$ cat src/rtl/ring_osc_meas_ctrl.sv
// ring_osc_meas_ctrl: clk-domain sequencer for a tapped ring oscillator and its
// osc-clocked edge counter. It selects a tap, opens a gate window, lets the
// counter freeze, captures the held count with a two-sample agreement check,
// and presents each result on a valid/ready port. It handles a single tap or
// sweeps taps 0..7.
// Optional feature macro RING_OSC_MEAS_MINMAX_EN adds stat_min/stat_max
// tracking of error-free accepted counts.
module ring_osc_meas_ctrl #(
    parameter int CNT_W   = 15,
    parameter int WIN_W   = 16,
    parameter int SETTLE  = 4,
    parameter int MAX_TRY = 4
) (
    input  logic             clk,
    input  logic             rst_n,
    input  logic             start,
    input  logic             abort,
    input  logic             sweep,
    input  logic [2:0]       tap_cfg,
    input  logic [WIN_W-1:0] win_len,
    output logic             osc_en,
    output logic [2:0]       osc_tap,
    input  logic [CNT_W-1:0] osc_count,
    output logic             busy,
    output logic             done,
    output logic             res_valid,
    input  logic             res_ready,
    output logic [2:0]       res_tap,
    output logic [CNT_W-1:0] res_count,
    output logic             res_err
`ifdef RING_OSC_MEAS_MINMAX_EN
    ,
    output logic [CNT_W-1:0] stat_min,
    output logic [CNT_W-1:0] stat_max
`endif
);

    localparam int TRY_W = $clog2(MAX_TRY + 1);
    localparam logic [WIN_W-1:0] SETTLE_LAST = WIN_W'(SETTLE - 1);
    localparam logic [TRY_W-1:0] TRY_LAST    = TRY_W'(MAX_TRY - 1);

    typedef enum logic [2:0] {
        S_IDLE,
        S_ARM,
        S_GATE,
        S_HOLD,
        S_CAPTURE,
        S_PRESENT
    } state_t;

    state_t             state_reg;
    logic               sweep_reg;
    logic [WIN_W-1:0]   win_reg;
    logic [WIN_W-1:0]   cnt_reg;
    logic [CNT_W-1:0]   s0_reg;
    logic [TRY_W-1:0]   try_reg;

    // A new run is accepted only from IDLE and only when not aborted;
    // a result is accepted on the handshake unless abort overrides it.
    logic start_acc;
    logic hs_acc;
    assign start_acc = (state_reg == S_IDLE) && start && !abort;
    assign hs_acc    = (state_reg == S_PRESENT) && res_valid && res_ready && !abort;

    // Measurement sequencer: all control outputs are registered here.
    always_ff @(posedge clk or negedge rst_n) begin
        if (!rst_n) begin
            state_reg <= S_IDLE;
            sweep_reg <= 1'b0;
            win_reg   <= '0;
            cnt_reg   <= '0;
            s0_reg    <= '0;
            try_reg   <= '0;
            osc_en    <= 1'b0;
            osc_tap   <= 3'd0;
            busy      <= 1'b0;
            done      <= 1'b0;
            res_valid <= 1'b0;
            res_tap   <= 3'd0;
            res_count <= '0;
            res_err   <= 1'b0;
        end else begin
            done <= 1'b0;
            if (state_reg != S_IDLE && abort) begin
                // Abort: drop everything, keep osc_tap, no done pulse.
                state_reg <= S_IDLE;
                osc_en    <= 1'b0;
                res_valid <= 1'b0;
                busy      <= 1'b0;
                cnt_reg   <= '0;
                try_reg   <= '0;
            end else begin
                case (state_reg)
                    S_IDLE: begin
                        if (start_acc) begin
                            sweep_reg <= sweep;
                            win_reg   <= (win_len == '0) ? WIN_W'(1) : win_len;
                            osc_tap   <= sweep ? 3'd0 : tap_cfg;
                            busy      <= 1'b1;
                            cnt_reg   <= '0;
                            state_reg <= S_ARM;
                        end
                    end
                    S_ARM: begin
                        if (cnt_reg == SETTLE_LAST) begin
                            cnt_reg   <= '0;
                            osc_en    <= 1'b1;
                            state_reg <= S_GATE;
                        end else begin
                            cnt_reg <= cnt_reg + 1'b1;
                        end
                    end
                    S_GATE: begin
                        if (cnt_reg == win_reg - 1'b1) begin
                            cnt_reg   <= '0;
                            osc_en    <= 1'b0;
                            state_reg <= S_HOLD;
                        end else begin
                            cnt_reg <= cnt_reg + 1'b1;
                        end
                    end
                    S_HOLD: begin
                        if (cnt_reg == SETTLE_LAST) begin
                            cnt_reg   <= '0;
                            try_reg   <= '0;
                            state_reg <= S_CAPTURE;
                        end else begin
                            cnt_reg <= cnt_reg + 1'b1;
                        end
                    end
                    S_CAPTURE: begin
                        // First cycle takes s0; each later cycle compares s0
                        // against the fresh sample (s1) until they agree.
                        if (cnt_reg == '0) begin
                            s0_reg  <= osc_count;
                            cnt_reg <= WIN_W'(1);
                        end else if (s0_reg == osc_count) begin
                            res_count <= osc_count;
                            res_err   <= 1'b0;
                            res_tap   <= osc_tap;
                            res_valid <= 1'b1;
                            cnt_reg   <= '0;
                            state_reg <= S_PRESENT;
                        end else if (try_reg == TRY_LAST) begin
                            res_count <= osc_count;
                            res_err   <= 1'b1;
                            res_tap   <= osc_tap;
                            res_valid <= 1'b1;
                            cnt_reg   <= '0;
                            state_reg <= S_PRESENT;
                        end else begin
                            s0_reg  <= osc_count;
                            try_reg <= try_reg + 1'b1;
                        end
                    end
                    S_PRESENT: begin
                        if (hs_acc) begin
                            res_valid <= 1'b0;
                            if (sweep_reg && osc_tap != 3'd7) begin
                                osc_tap   <= osc_tap + 3'd1;
                                cnt_reg   <= '0;
                                state_reg <= S_ARM;
                            end else begin
                                done      <= 1'b1;
                                busy      <= 1'b0;
                                state_reg <= S_IDLE;
                            end
                        end
                    end
                    default: begin
                        state_reg <= S_IDLE;
                        osc_en    <= 1'b0;
                        res_valid <= 1'b0;
                        busy      <= 1'b0;
                    end
                endcase
            end
        end
    end

`ifdef RING_OSC_MEAS_MINMAX_EN
    // Running min/max of error-free accepted counts, re-seeded at each start.
    always_ff @(posedge clk or negedge rst_n) begin
        if (!rst_n) begin
            stat_min <= '0;
            stat_max <= '0;
        end else if (start_acc) begin
            stat_min <= '1;
            stat_max <= '0;
        end else if (hs_acc && !res_err) begin
            if (res_count < stat_min) stat_min <= res_count;
            if (res_count > stat_max) stat_max <= res_count;
        end
    end
`endif

endmodule
$ cat config.mk
export PLATFORM = asap7
export DESIGN_NAME = ring_osc_meas_ctrl
export DESIGN_NICKNAME = d
export VERILOG_FILES = /design/src/rtl/ring_osc_meas_ctrl.sv
export SDC_FILE = /design/constraint.sdc
export NUM_CORES = 1
export LEC_CHECK = 0
export BUFFER_PORTS_ARGS = -buffer_cell BUFx2_ASAP7_75t_R
export CAP_MARGIN = 20
export CORE_MARGIN = 3
export CORE_UTILIZATION = 56
export CORNER = TC
export DETAILED_ROUTE_END_ITERATION = 6
export GPL_TIMING_DRIVEN = 0
export PLACE_DENSITY = 0.82
export SETUP_SLACK_MARGIN = 50.0
export SLEW_MARGIN = 20
export SYNTH_ARGS = -nofsm -noshare
export SYNTH_HDL_FRONTEND = slang
export SYNTH_SLANG_ARGS = --single-unit
$ cat constraint.sdc
# times in ps, capacitances in fF
create_clock -name clk -period 769 [get_ports clk]
set_clock_uncertainty 5 [all_clocks]
set_input_delay 115.35 -clock clk [delete_from_list [all_inputs] [get_ports clk]]
set_output_delay 115.35 -clock clk [all_outputs]
set_load 2 [all_outputs]
==> qor.yml, run 1 <==
die:
  die_h_um: 17.3
  initial_utilization_pct: 58.9
  ioPinCount: 66
  dieArea_sq_um: 299
  core_area_sq_um: 121
  die_x_um: 17.3
  rows: 40
final_layout:
  seq_area_sq_um: 30.3
  nets: 704
  diodes: 0
  final_core_util_pct: 69.4
  stdcell_count: 749
  multiInputGateArea_sq_um: 36.6
  drive_gt1_share_pct: 32.0
  mostFrequentLayoutCells: "83 x BUFx2, 80 x DFFASRHQNx1, 80 x TIEHIx1, 52 x INVx1, 51 x AO21x1"
  mostFrequentLayoutCell: "BUFx2"
  fillerInstances: 641
  syn_to_final_growth_pct: 17.9
  fin_area_sq_um: 84.2
synthesis:
  ys_warn_count: 1
  yosys_register_bits: 80
  synth_area_sq_um: 71.5
  synthAdderAreaFrac_pct: 0
  syn_avg_cell_area_sq_um: 0.141
  netlist.top_cell.by_area: "DFFASRHQNx1"
  synth.distinct_cells: 36
  syn_inst: 507
  seq_area_frac_synth_pct: 42.4
  synthTopCellsByArea: "DFFASRHQNx1 42%, AO21x1 6.2%, NOR2x1 4.9%"
  synth_comb_area_leader: "simple AND/OR/NAND/NOR gates"
  synth-simple-area-share_pct: 24.4
  synth_compound_area_share_pct: 19.0
  yosys.area.top_type_share_pct: 42.4
  synth_xor_xnor_area_share_pct: 7.85
sta:
  slew_violations: 0
  slew_headroom_pct: 77.8
  setup_viol: 0
  holdWs_ps: 40.7
  worst_slew_pin_slew_ps: 71.2
  rsz0062_at_grt: "no"
  fmax_mhz: 2470
  finalCritPeriodShare_pct: 52.6
  period_minus_slack_ps: 404
  hold_viol_final: 0
  timing.final.ws_setup_ps: 365
  finalSetupTns_ps: 0
global_routing:
  grt_first_pass_wirelength_mm: 2.42
  grt_max_degree: 34
  grt_pass1_vias: 4767
  track_usage_pct: 6.06
  grt-ovfl-total: 0
run_status:
  status: "complete, no violations"
cts:
  clk_pin_slew_ps: 27
  cts_buffer_depth: 2
  cts_max_level: 3
  cts_resized: 0
  clockRootBuffer: "BUFx4"
  cts_buffers: 9
  cts_tree: "done"
  cts_hold_buf: 0
  clkSinkCount: 80
  clk_latency_ps: 65
  cts_setup_buffers: 0
route:
  wl_mm: 1.52
  ant_nets: 0
  vias: 5249
  first_pass_iters: 3
  drt_iter0_markers: 201
  vias_per_cell: 7.01
  drc: 0
  wl_per_cell_um: 2.03
placed_design:
  post_dp_cell_area_sq_um: 82.7
  hpwl_mm: 1.21
  place_inst: 733
  pre_cts_ws_ps: 313
  io_buffers: 65
  place.gp.congestion: 0.548
power_and_ir_drop:
  p_leak_nw: 62.4
  peakVddDrop_mv: 3.89
  p_total_mw: 0.542
  power_density_nw_per_um2: 6430
critical_path:
  cp.required_ps: 823
  path_class: "reg -> reg"
  crit_path_max_fanout: 10
  cp-start-kind: "register"
  cp.arrival_ps: 458
  end_kind: "register"
flow_run:
  max-cap-violations: 0
worst_hold_path:
  holdCritPathClass: "in -> async"
final cells by class:
class                      count  area share, %
multi-input combinational    349           43.4
timing repair buffer          67           6.40
tap                           80           2.77
clock buffer                  12           1.47
clock inverter                 4          0.415
tie                           80           4.15
inverter                      52           2.70
buffer                        25           2.65
sequential                    80           36.0
synthesized netlist by cell type:
cell	number
OAI22x1	1
NAND2x1	28
OR5x1	5
BUFx3	3
AO32x1	5
NOR3x1	2
AND2x2	19
OA211x2	9
BUFx6f	5
AND4x2	1
AND3x1	24
AOI21x1	12
AO22x1	2
TIEHIx1	1
AO221x1	1
AOI211x1	2
NOR2x1	40
INVx1	52
NAND3x1	3
AO21x2	1
OR3x1	19
OR2x4	1
OR4x1	12
OA21x2	30
AND4x1	19
AO211x2	1
OR2x2	7
AO21x1	51
DFFASRHQNx1	80
XOR2x2	21
AND5x2	1
XNOR2x2	14
AND5x1	3
OA33x2	1
OAI21x1	14
BUFx2	17
power breakdown:
group          switching (mW)  internal, mW  total, mW
Clock                  0.0437        0.0305     0.0742
Combinational           0.139         0.146      0.284
Sequential             0.0342         0.149      0.183
Total                   0.216         0.325      0.542
per-layer routing:
metal | routed length [um] | global-route usage, % | vias to the layer above
M2 | 578 | 13.8 | 2893
M7 | 0 | 0 | -
M1 | - | - | 1979
M5 | 57 | 1.84 | 0
M4 | 172 | 2.37 | 43
M3 | 712 | 11.6 | 334
M6 | 0 | 0 | 0
path summary, 6_finish.rpt:
kind                                             start                  endpoint  slack [ps]  depth (start not counted)
worst max register to register  win_reg[2]$_DFFE_PN0P_   cnt_reg[14]$_DFFE_PN0P_         365                          8
worst max-delay path            win_reg[2]$_DFFE_PN0P_   cnt_reg[14]$_DFFE_PN0P_         365                          8
max in group asynchronous                        rst_n    cnt_reg[7]$_DFFE_PN0P_         647                          2
worst min-delay path                             rst_n  res_count[4]$_DFFE_PN0P_          41                          1
min in group clk                try_reg[1]$_DFFE_PN0P_    try_reg[1]$_DFFE_PN0P_          54                          1
worst min register to register  try_reg[1]$_DFFE_PN0P_    try_reg[1]$_DFFE_PN0P_          54                          1
kinds of logic (layout without fill, tap and decap cells):
kind of cell / after synthesis / after routing
AND/OR/NAND/NOR: 184 / 184
other: 1 / 80
buffers and inverters: 77 / 160
XOR/XNOR: 35 / 35
AO/OA/AOI/OAI: 130 / 130
flip-flops: 80 / 80
critical path, cell delays in order, from the launching register on:
cell	delay [ps]
DFFASRHQNx1	83
AND5x2	59
AND3x1	34
XNOR2x2	37
OR3x1	32
OR5x1	49
AO21x2	34
BUFx6f	25
OA211x2	38
(Power assumes the default switching activity.)
==> run 2: changes to the inputs <==
--- a/config.mk
+++ b/config.mk
@@ -5,6 +5,7 @@
 export SDC_FILE = /design/constraint.sdc
 export NUM_CORES = 1
 export LEC_CHECK = 0
+export ABC_AREA = 1
 export BUFFER_PORTS_ARGS = -buffer_cell BUFx2_ASAP7_75t_R
 export CAP_MARGIN = 20
 export CORE_MARGIN = 3
@@ -12,7 +13,7 @@
 export CORNER = TC
 export DETAILED_ROUTE_END_ITERATION = 6
 export GPL_TIMING_DRIVEN = 0
-export PLACE_DENSITY = 0.82
+export PLACE_DENSITY = 0.81
 export SETUP_SLACK_MARGIN = 50.0
 export SLEW_MARGIN = 20
 export SYNTH_ARGS = -nofsm -noshare
==> constraint.sdc (replaced) <==
# times in ps, capacitances in fF
create_clock -name clk -period 408 [get_ports clk]
set_clock_uncertainty 5 [all_clocks]
set_input_delay 61.2 -clock clk [delete_from_list [all_inputs] [get_ports clk]]
set_output_delay 61.2 -clock clk [all_outputs]
set_load 2 [all_outputs]
==> run 2 against run 1 <==
  * Sequential power grew 89%
  * Sequential share of layout area shrank 4.3 points
  * Power grew 130%
  * Synthesized cell count grew 20%
  * Largest cell class unchanged
  * Critical endpoint unchanged
  * Critical path type unchanged
  * Clock power grew 100%
==> qor.yml, run 2 <==
run_status:
  status: "complete, no violations"  # unchanged
worst_hold_path:
  holdCritPathClass: "in -> reg"  # was in -> async
sta:
  rsz0062_at_grt: "yes"  # was no
  timing.final.ws_setup_ps: 23.8  # was 365 ps
  period_minus_slack_ps: 384  # was 404 ps
  fmax_mhz: 2600  # was 2470 MHz
  slew_headroom_pct: 73.3  # was 77.8%
  holdWs_ps: 8.55  # was 40.7 ps
  slew_violations: 0  # unchanged
  finalCritPeriodShare_pct: 94.2  # was 52.6%
  hold_viol_final: 0  # unchanged
  setup_viol: 0  # unchanged
  finalSetupTns_ps: 0  # unchanged
  worst_slew_pin_slew_ps: 85.3  # was 71.2 ps
synthesis:
  syn_inst: 606  # was 507
  seq_area_frac_synth_pct: 38.4  # was 42.4%
  async_flop_share_pct: 100  # unchanged
  netlist.top_cell.by_area: "DFFASRHQNx1"  # unchanged
  synthTopCellsByCount: "103 x NOR2x1, 94 x INVx1, 80 x DFFASRHQNx1, 63 x AO21x1, 59 x NAND2x1"  # was 80 x DFFASRHQNx1, 52 x INVx1, 51 x AO21x1, 40 x NOR2x1, 30 x OA21x2
  ys_warn_count: 1  # unchanged
  synth.most_common_cell: "NOR2x1"  # was DFFASRHQNx1
  syn_avg_cell_area_sq_um: 0.130  # was 0.141 sq um
  yosys_register_bits: 80  # unchanged
  ys_dominant_reg_cell: "DFFASRHQNx1"  # unchanged
  synthTopCellsByArea: "DFFASRHQNx1 38%, NOR2x1 11%, AO21x1 7.0%"  # was DFFASRHQNx1 42%, AO21x1 6.2%, NOR2x1 4.9%
  synth_area_sq_um: 79.1  # was 71.5 sq um
  synth.distinct_cells: 34  # was 36
  yosys.area.top_type_share_pct: 38.4  # was 42.4%
global_routing:
  grt_first_pass_wirelength_mm: 2.57  # was 2.42 mm
  grt_max_degree: 38  # was 34
  grt_pass1_vias: 5358  # was 4767
  top_usage_layer: "M2"  # unchanged
  grt.m2_usage_pct: 12.8  # was 13.8%
  track_usage_pct: 6.07  # was 6.06%
  grt_util_m4_pct: 2.39  # was 2.37%
  use_m3_pct: 12.3  # was 11.6%
  grt-ovfl-total: 0  # unchanged
placed_design:
  pre_cts_ws_ps: -15.7  # was 313 ps
  place_inst: 838  # was 733
  place.gp.congestion: 0.535  # was 0.548
  post_dp_cell_area_sq_um: 90.4  # was 82.7 sq um
  hpwl_mm: 1.28  # was 1.21 mm
  io_buffers: 65  # unchanged
route:
  drt_iter0_markers: 123  # was 201
  wl_per_cell_um: 1.84  # was 2.03 um
  ant_nets: 0  # unchanged
  vias_per_cell: 6.46  # was 7.01
  wl_mm: 1.62  # was 1.52 mm
  drc: 0  # unchanged
  first_pass_iters: 4  # was 3
  vias: 5708  # was 5249
cts:
  cts_max_level: 3  # unchanged
  clk_pin_slew_ps: 27  # about the same
  clockRootBuffer: "BUFx4"  # unchanged
  cts_tree: "done"  # unchanged
  cts_buffer_depth: 2  # unchanged
  cts_buffers: 9  # unchanged
  clkSinkCount: 80  # unchanged
  clk_latency_ps: 66  # was 65 ps
die:
  die_x_um: 17.9  # was 17.3 um
  rows: 43  # was 40
  dieArea_sq_um: 320  # was 299 sq um
  ioPinCount: 66  # unchanged
  initial_utilization_pct: 57.6  # was 58.9%
  core_area_sq_um: 137  # was 121 sq um
  die_h_um: 17.9  # was 17.3 um
critical_path:
  crit_path_max_fanout: 6  # was 10
  end_kind: "register"  # unchanged
  cp-start-kind: "register"  # unchanged
  cp.arrival_ps: 427  # was 458 ps
  cp.required_ps: 451  # was 823 ps
  path_class: "reg -> reg"  # unchanged
power_and_ir_drop:
  peakVddDrop_mv: 5.00  # was 3.89 mV
  power_density_nw_per_um2: 13100  # was 6430 nW/um^2
  p_leak_nw: 70.1  # was 62.4 nW
final_layout:
  mostFrequentLayoutCells: "100 x NOR2x1, 91 x INVx1, 80 x DFFASRHQNx1, 80 x TIEHIx1, 76 x BUFx2"  # was 83 x BUFx2, 80 x DFFASRHQNx1, 80 x TIEHIx1, 52 x INVx1, 51 x AO21x1
  nets: 833  # was 704
  syn_to_final_growth_pct: 21.1  # was 17.9%
  diodes: 0  # unchanged
  drive_gt1_share_pct: 27.4  # was 32.0%
  fin_area_sq_um: 95.7  # was 84.2 sq um
  stdcell_count: 884  # was 749
  fillerInstances: 684  # was 641
  mostFrequentLayoutCell: "NOR2x1"  # was BUFx2
flow_run:
  max-cap-violations: 0  # unchanged
==> run 2: cell count changes in the layout (fill, tap and decap cells not counted), moves of 11 or more <==
cell / before / now
NOR2x1: 40 / 100
INVx1: 52 / 91
NAND2x1: 28 / 57
BUFx3: 4 / 30
OA21x2: 30 / 13
AND4x1: 19 / 4
AO21x1: 51 / 63
NAND3x1: 3 / 15
AND3x1: 24 / 13
OR3x1: 19 / 8
==> run 2: report_power, final <==
group          total (mW)  internal (mW)  switching [mW]
Sequential          0.346          0.288          0.0586
Clock               0.150         0.0574          0.0922
Combinational       0.754          0.340           0.414
==> run 2: cell type report <==
cell class / instances / area, sq um / share of cell area [%]
tie cells: 80 / 3.50 / 3.66
inverters: 96 / 4.30 / 4.49
flip-flops and latches: 80 / 30.3 / 31.7
clock buffers: 10 / 1.09 / 1.14
clock inverters: 6 / 0.831 / 0.868
plain buffers: 18 / 1.60 / 1.68
repair buffers: 97 / 8.22 / 8.59
multi-input cells: 411 / 43.3 / 45.3
well taps: 86 / 2.51 / 2.62
==> run 2: repair_timing <==
action | in CTS | in global routing
setup buffers | 24 | 4
gates resized for setup | 13 | 4
pin swaps | 14 | 6
hold buffers | 2 | 0
setup endpoints to repair | 40 | 45
endpoints found under the hold margin | 10 | 0
==> run 2: stage by stage <==
step                      util (%)  total power, mW
after floorplan                  -            0.942
after global placement        65.4             1.01
after detailed placement      65.9             1.02
after CTS                     69.4             1.24
after global routing          69.7             1.30
final                         69.7             1.25
==> run 2: per-layer routing <==
| layer | vias up | wire length [um] |
|---|---|---|
| M7 | - | 0 |
| M6 | 0 | 0 |
| M5 | 2 | 67 |
| M4 | 67 | 179 |
| M3 | 337 | 804 |
| M2 | 3082 | 571 |
| M1 | 2220 | - |
==> run 2: final timing paths <==
path | from | endpoint | slack [ps] | cells past startpoint
setup / recovery | win_reg[3]$_DFFE_PN0P_ | cnt_reg[14]$_DFFE_PN0P_ | 24 | 15
min in group asynchronous | rst_n | res_count[8]$_DFFE_PN0P_ | 12 | 3
setup reg to reg | win_reg[3]$_DFFE_PN0P_ | cnt_reg[14]$_DFFE_PN0P_ | 24 | 15
hold reg to reg | busy$_DFFE_PN0P_ | busy$_DFFE_PN0P_ | 52 | 1
max in group asynchronous | rst_n | win_reg[6]$_DFFE_PN0P_ | 317 | 4
hold / removal | win_len[7] | win_reg[7]$_DFFE_PN0P_ | 9 | 2
==> run 2: worst max-delay path, stage by stage, from the launching register on <==
cell and delay (ps):
DFFASRHQNx1 74, BUFx3 29, NAND2x1 18, INVx1 14, NAND2x1 18, NOR2x1 19
AOI21x1 18, NOR2x1 15, NAND2x1 13, NOR2x1 14, NAND2x1 16, NOR2x1 15
AOI21x1 23, OAI21x1 28, INVx4 18, OA21x2 25
==> run 2: logic make-up (layout without fill, tap and decap cells) <==
family | count (synthesis) | in the layout | synth area share (%)
other cells | 1 | 80 | 0.0553
simple gates | 241 | 241 | 29.3
compound gates | 132 | 132 | 17.4
buf+inv | 114 | 227 | 7.17
flops | 80 | 80 | 38.4
xor+xnor | 38 | 38 | 7.71
==> run 3: changes to the inputs <==
--- a/config.mk
+++ b/config.mk
@@ -8,6 +8,7 @@
 export ABC_AREA = 1
 export BUFFER_PORTS_ARGS = -buffer_cell BUFx2_ASAP7_75t_R
 export CAP_MARGIN = 20
+export CORE_ASPECT_RATIO = 1.2
 export CORE_MARGIN = 3
 export CORE_UTILIZATION = 56
 export CORNER = TC
==> run 3 against run 2 <==
  * Cell count up 1.9%
  * Routed wire length is 8.3% higher
  * Setup slack got worse by 1.2 ps
  * Critical endpoint is now cnt_reg[1]$_DFFE_PN0P_
==> qor.yml, run 3 (synthesis gave the netlist of run 2 again) <==
run_status:
  status: "complete, no violations"  # unchanged
power_and_ir_drop:
  internal_power_mw: 0.707  # was 0.685 mW
  switching_power_mw: 0.580  # was 0.565 mW
  seq_power_share_pct: 26.9  # was 27.7%
  pwr-share-clk_pct: 11.7  # was 12.0%
  peakVddDrop_mv: 5.64  # was 5.00 mV
  swShare_pct: 45.1  # was 45.2%
  p_leak_nw: 71.3  # was 70.1 nW
  power_density_nw_per_um2: 13300  # was 13100 nW/um^2
  p_comb_share_pct: 61.4  # was 60.3%
worst_hold_path:
  min-delay-start: "win_len[14]"  # was win_len[7]
  holdCritPathClass: "in -> reg"  # unchanged
route:
  drc: 0  # unchanged
  wl_per_cell_um: 1.95  # was 1.84 um
  wl_m4_um: 178  # was 179 um
  wl_mm: 1.76  # was 1.62 mm
  route.m3.wl_um: 929  # was 804 um
  first_pass_iters: 6  # was 4
  drt_iter0_markers: 78  # was 123
  m2_length_um: 574  # was 571 um
  vias_per_cell: 6.43  # was 6.46
  vias: 5794  # was 5708
  ant_nets: 0  # unchanged
die:
  die_h_um: 19.0  # was 17.9 um
  ioPinCount: 66  # unchanged
  dieArea_sq_um: 320  # about the same
  core_area_sq_um: 137  # about the same
  rows: 47  # was 43
  die_x_um: 16.8  # was 17.9 um
  initial_utilization_pct: 57.7  # was 57.6%
sta:
  rsz0062_at_grt: "yes"  # unchanged
  period_minus_slack_ps: 385  # was 384 ps
  slew_headroom_pct: 67.5  # was 73.3%
  worst_slew_pin_slew_ps: 104  # was 85.3 ps
  fmax_mhz: 2590  # was 2600 MHz
  finalSetupTns_ps: 0  # unchanged
  timing.final.ws_setup_ps: 22.6  # was 23.8 ps
  hold_viol_final: 0  # unchanged
  holdWs_ps: 8.77  # was 8.55 ps
  setup_viol: 0  # unchanged
  slew_violations: 0  # unchanged
  finalCritPeriodShare_pct: 94.5  # was 94.2%
cts:
  cts_buffers: 9  # unchanged
  cts_max_level: 3  # unchanged
  clkSinkCount: 80  # unchanged
  cts_tree: "done"  # unchanged
  cts_buffer_depth: 2  # unchanged
  clk_pin_slew_ps: 27  # about the same
  clockRootBuffer: "BUFx4"  # unchanged
  clk_latency_ps: 66  # about the same
placed_design:
  hpwl_mm: 1.36  # was 1.28 mm
  io_buffers: 65  # unchanged
  place.gp.congestion: 0.574  # was 0.535
  place_inst: 846  # was 838
  pre_cts_ws_ps: -19.7  # was -15.7 ps
critical_path:
  crit_chain: "BUFx3, INVx1, XOR2x2, XOR2x2, NOR2x1, NAND2x1, NOR2x1, NAND2x1, NOR2x1, AOI21x1, OAI21x1, BUFx3, OAI22x1"  # was BUFx3, NAND2x1, INVx1, NAND2x1, NOR2x1, AOI21x1, NOR2x1, NAND2x1, NOR2x1, NAND2x1, NOR2x1, AOI21x1, OAI21x1, INVx4, OA21x2
  crit_path_max_fanout: 4  # was 6
  endpoint: "cnt_reg[1]$_DFFE_PN0P_"  # was cnt_reg[14]$_DFFE_PN0P_
  path_class: "reg -> reg"  # unchanged
  cp-start-kind: "register"  # unchanged
  worst_r2r_path_depth: 13  # was 15
  slowest_delay_ps: 73  # was 74 ps
  reg2reg_slack_ps: 23  # was 24 ps
  critical_path.top_delay_family: "buffers and inverters"  # was simple AND/OR/NAND/NOR gates
  crit_cells: 13  # was 15
  rr_startpoint: "win_reg[2]$_DFFE_PN0P_"  # was win_reg[3]$_DFFE_PN0P_
  cpMostUsedCell: "NOR2x1"
  startpoint: "win_reg[2]$_DFFE_PN0P_"  # was win_reg[3]$_DFFE_PN0P_
  slowest_stage: "DFFASRHQNx1"  # unchanged
  cp.arrival_ps: 426  # was 427 ps
  r2r_end: "cnt_reg[1]$_DFFE_PN0P_"  # was cnt_reg[14]$_DFFE_PN0P_
  cp.buffers_inverters: 3  # unchanged
  cp.required_ps: 448  # was 451 ps
  end_kind: "register"  # unchanged
final_layout:
  stdcell_count: 901  # was 884
  drive_gt1_share_pct: 28.5  # was 27.4%
  syn_to_final_growth_pct: 22.5  # was 21.1%
  diodes: 0  # unchanged
  mostFrequentLayoutCells: "99 x NOR2x1, 91 x INVx1, 80 x DFFASRHQNx1, 80 x TIEHIx1, 76 x BUFx2"  # was 100 x NOR2x1, 91 x INVx1, 80 x DFFASRHQNx1, 80 x TIEHIx1, 76 x BUFx2
  mostFrequentLayoutCell: "NOR2x1"  # unchanged
  final_core_util_pct: 70.7  # was 69.7%
  nets: 842  # was 833
global_routing:
  grt_max_degree: 31  # was 38
  track_usage_pct: 6.56  # was 6.07%
  grt-ovfl-total: 0  # unchanged
  grt_pass1_vias: 5625  # was 5358
  grt_first_pass_wirelength_mm: 2.79  # was 2.57 mm
flow_run:
  max-cap-violations: 0  # unchanged
[run 3: cell count changes in the layout (fill, tap and decap cells not counted), sizes merged]
cell and delta:
BUF +9, CKINVDC -1, AOI21 +1
[run 3: timing repair]
| action | CTS | global route |
|---|---|---|
| resized for setup | 18 | 1 |
| gates cloned | 1 | 0 |
| setup buffers | 32 | 5 |
| hold buffers | 1 | 0 |
| endpoints found under the setup margin | 40 | 35 |
| pin swaps | 17 | 5 |
| endpoints found under the hold margin | 13 | 0 |
[run 3: area by class of cell]
class                           count  area [sq um]
Multi-Input combinational cell    412          43.8
Fill cell                         677          40.2
Sequential cell                    80          30.3
Timing Repair Buffer              105          8.88
Inverter                           96          4.30
Tie cell                           80          3.50
Tap cell                           94          2.74
Buffer                             18          1.59
Clock buffer                       11          1.27
Clock inverter                      5         0.481
[run 3: worst min-delay path by stage]
| stage | cells past startpoint | endpoint | slack [ps] |
|---|---|---|---|
| floorplan | 0 | busy$_DFFE_PN0P_ | 35 |
| global placement | 1 | busy$_DFFE_PN0P_ | 53 |
| detailed placement | 1 | busy$_DFFE_PN0P_ | 53 |
| CTS | 2 | win_reg[14]$_DFFE_PN0P_ | 7 |
| global route | 2 | win_reg[8]$_DFFE_PN0P_ | 5 |
| finish | 2 | win_reg[14]$_DFFE_PN0P_ | 9 |
[run 3: power by group through the flow]
stage / clock [mW] / combinational (mW) / sequential, mW
2_1_floorplan: 0 / 0.590 / 0.352
3_3_place_gp: 0 / 0.654 / 0.359
3_5_place_dp: 0 / 0.667 / 0.361
4_1_cts: 0.152 / 0.768 / 0.345
5_1_grt: 0.159 / 0.823 / 0.349
6_report: 0.151 / 0.791 / 0.346
[run 3: through the flow]
step | area [sq um] | total power, mW
final | 96.9 | 1.29
after global routing | 96.9 | 1.33
after CTS | 96.3 | 1.27
after detailed placement | 90.6 | 1.03
after global placement | 90.0 | 1.01
after floorplan | 82.5 | 0.942
[run 3: routing by layer]
layer	vias up	track usage, %	share of wire [%]
M7	-	0	0
M6	0	0	0
M5	0	2.11	4.2
M4	54	1.84	10
M3	351	14.5	53
M2	3151	13.1	33
M1	2238	-	-
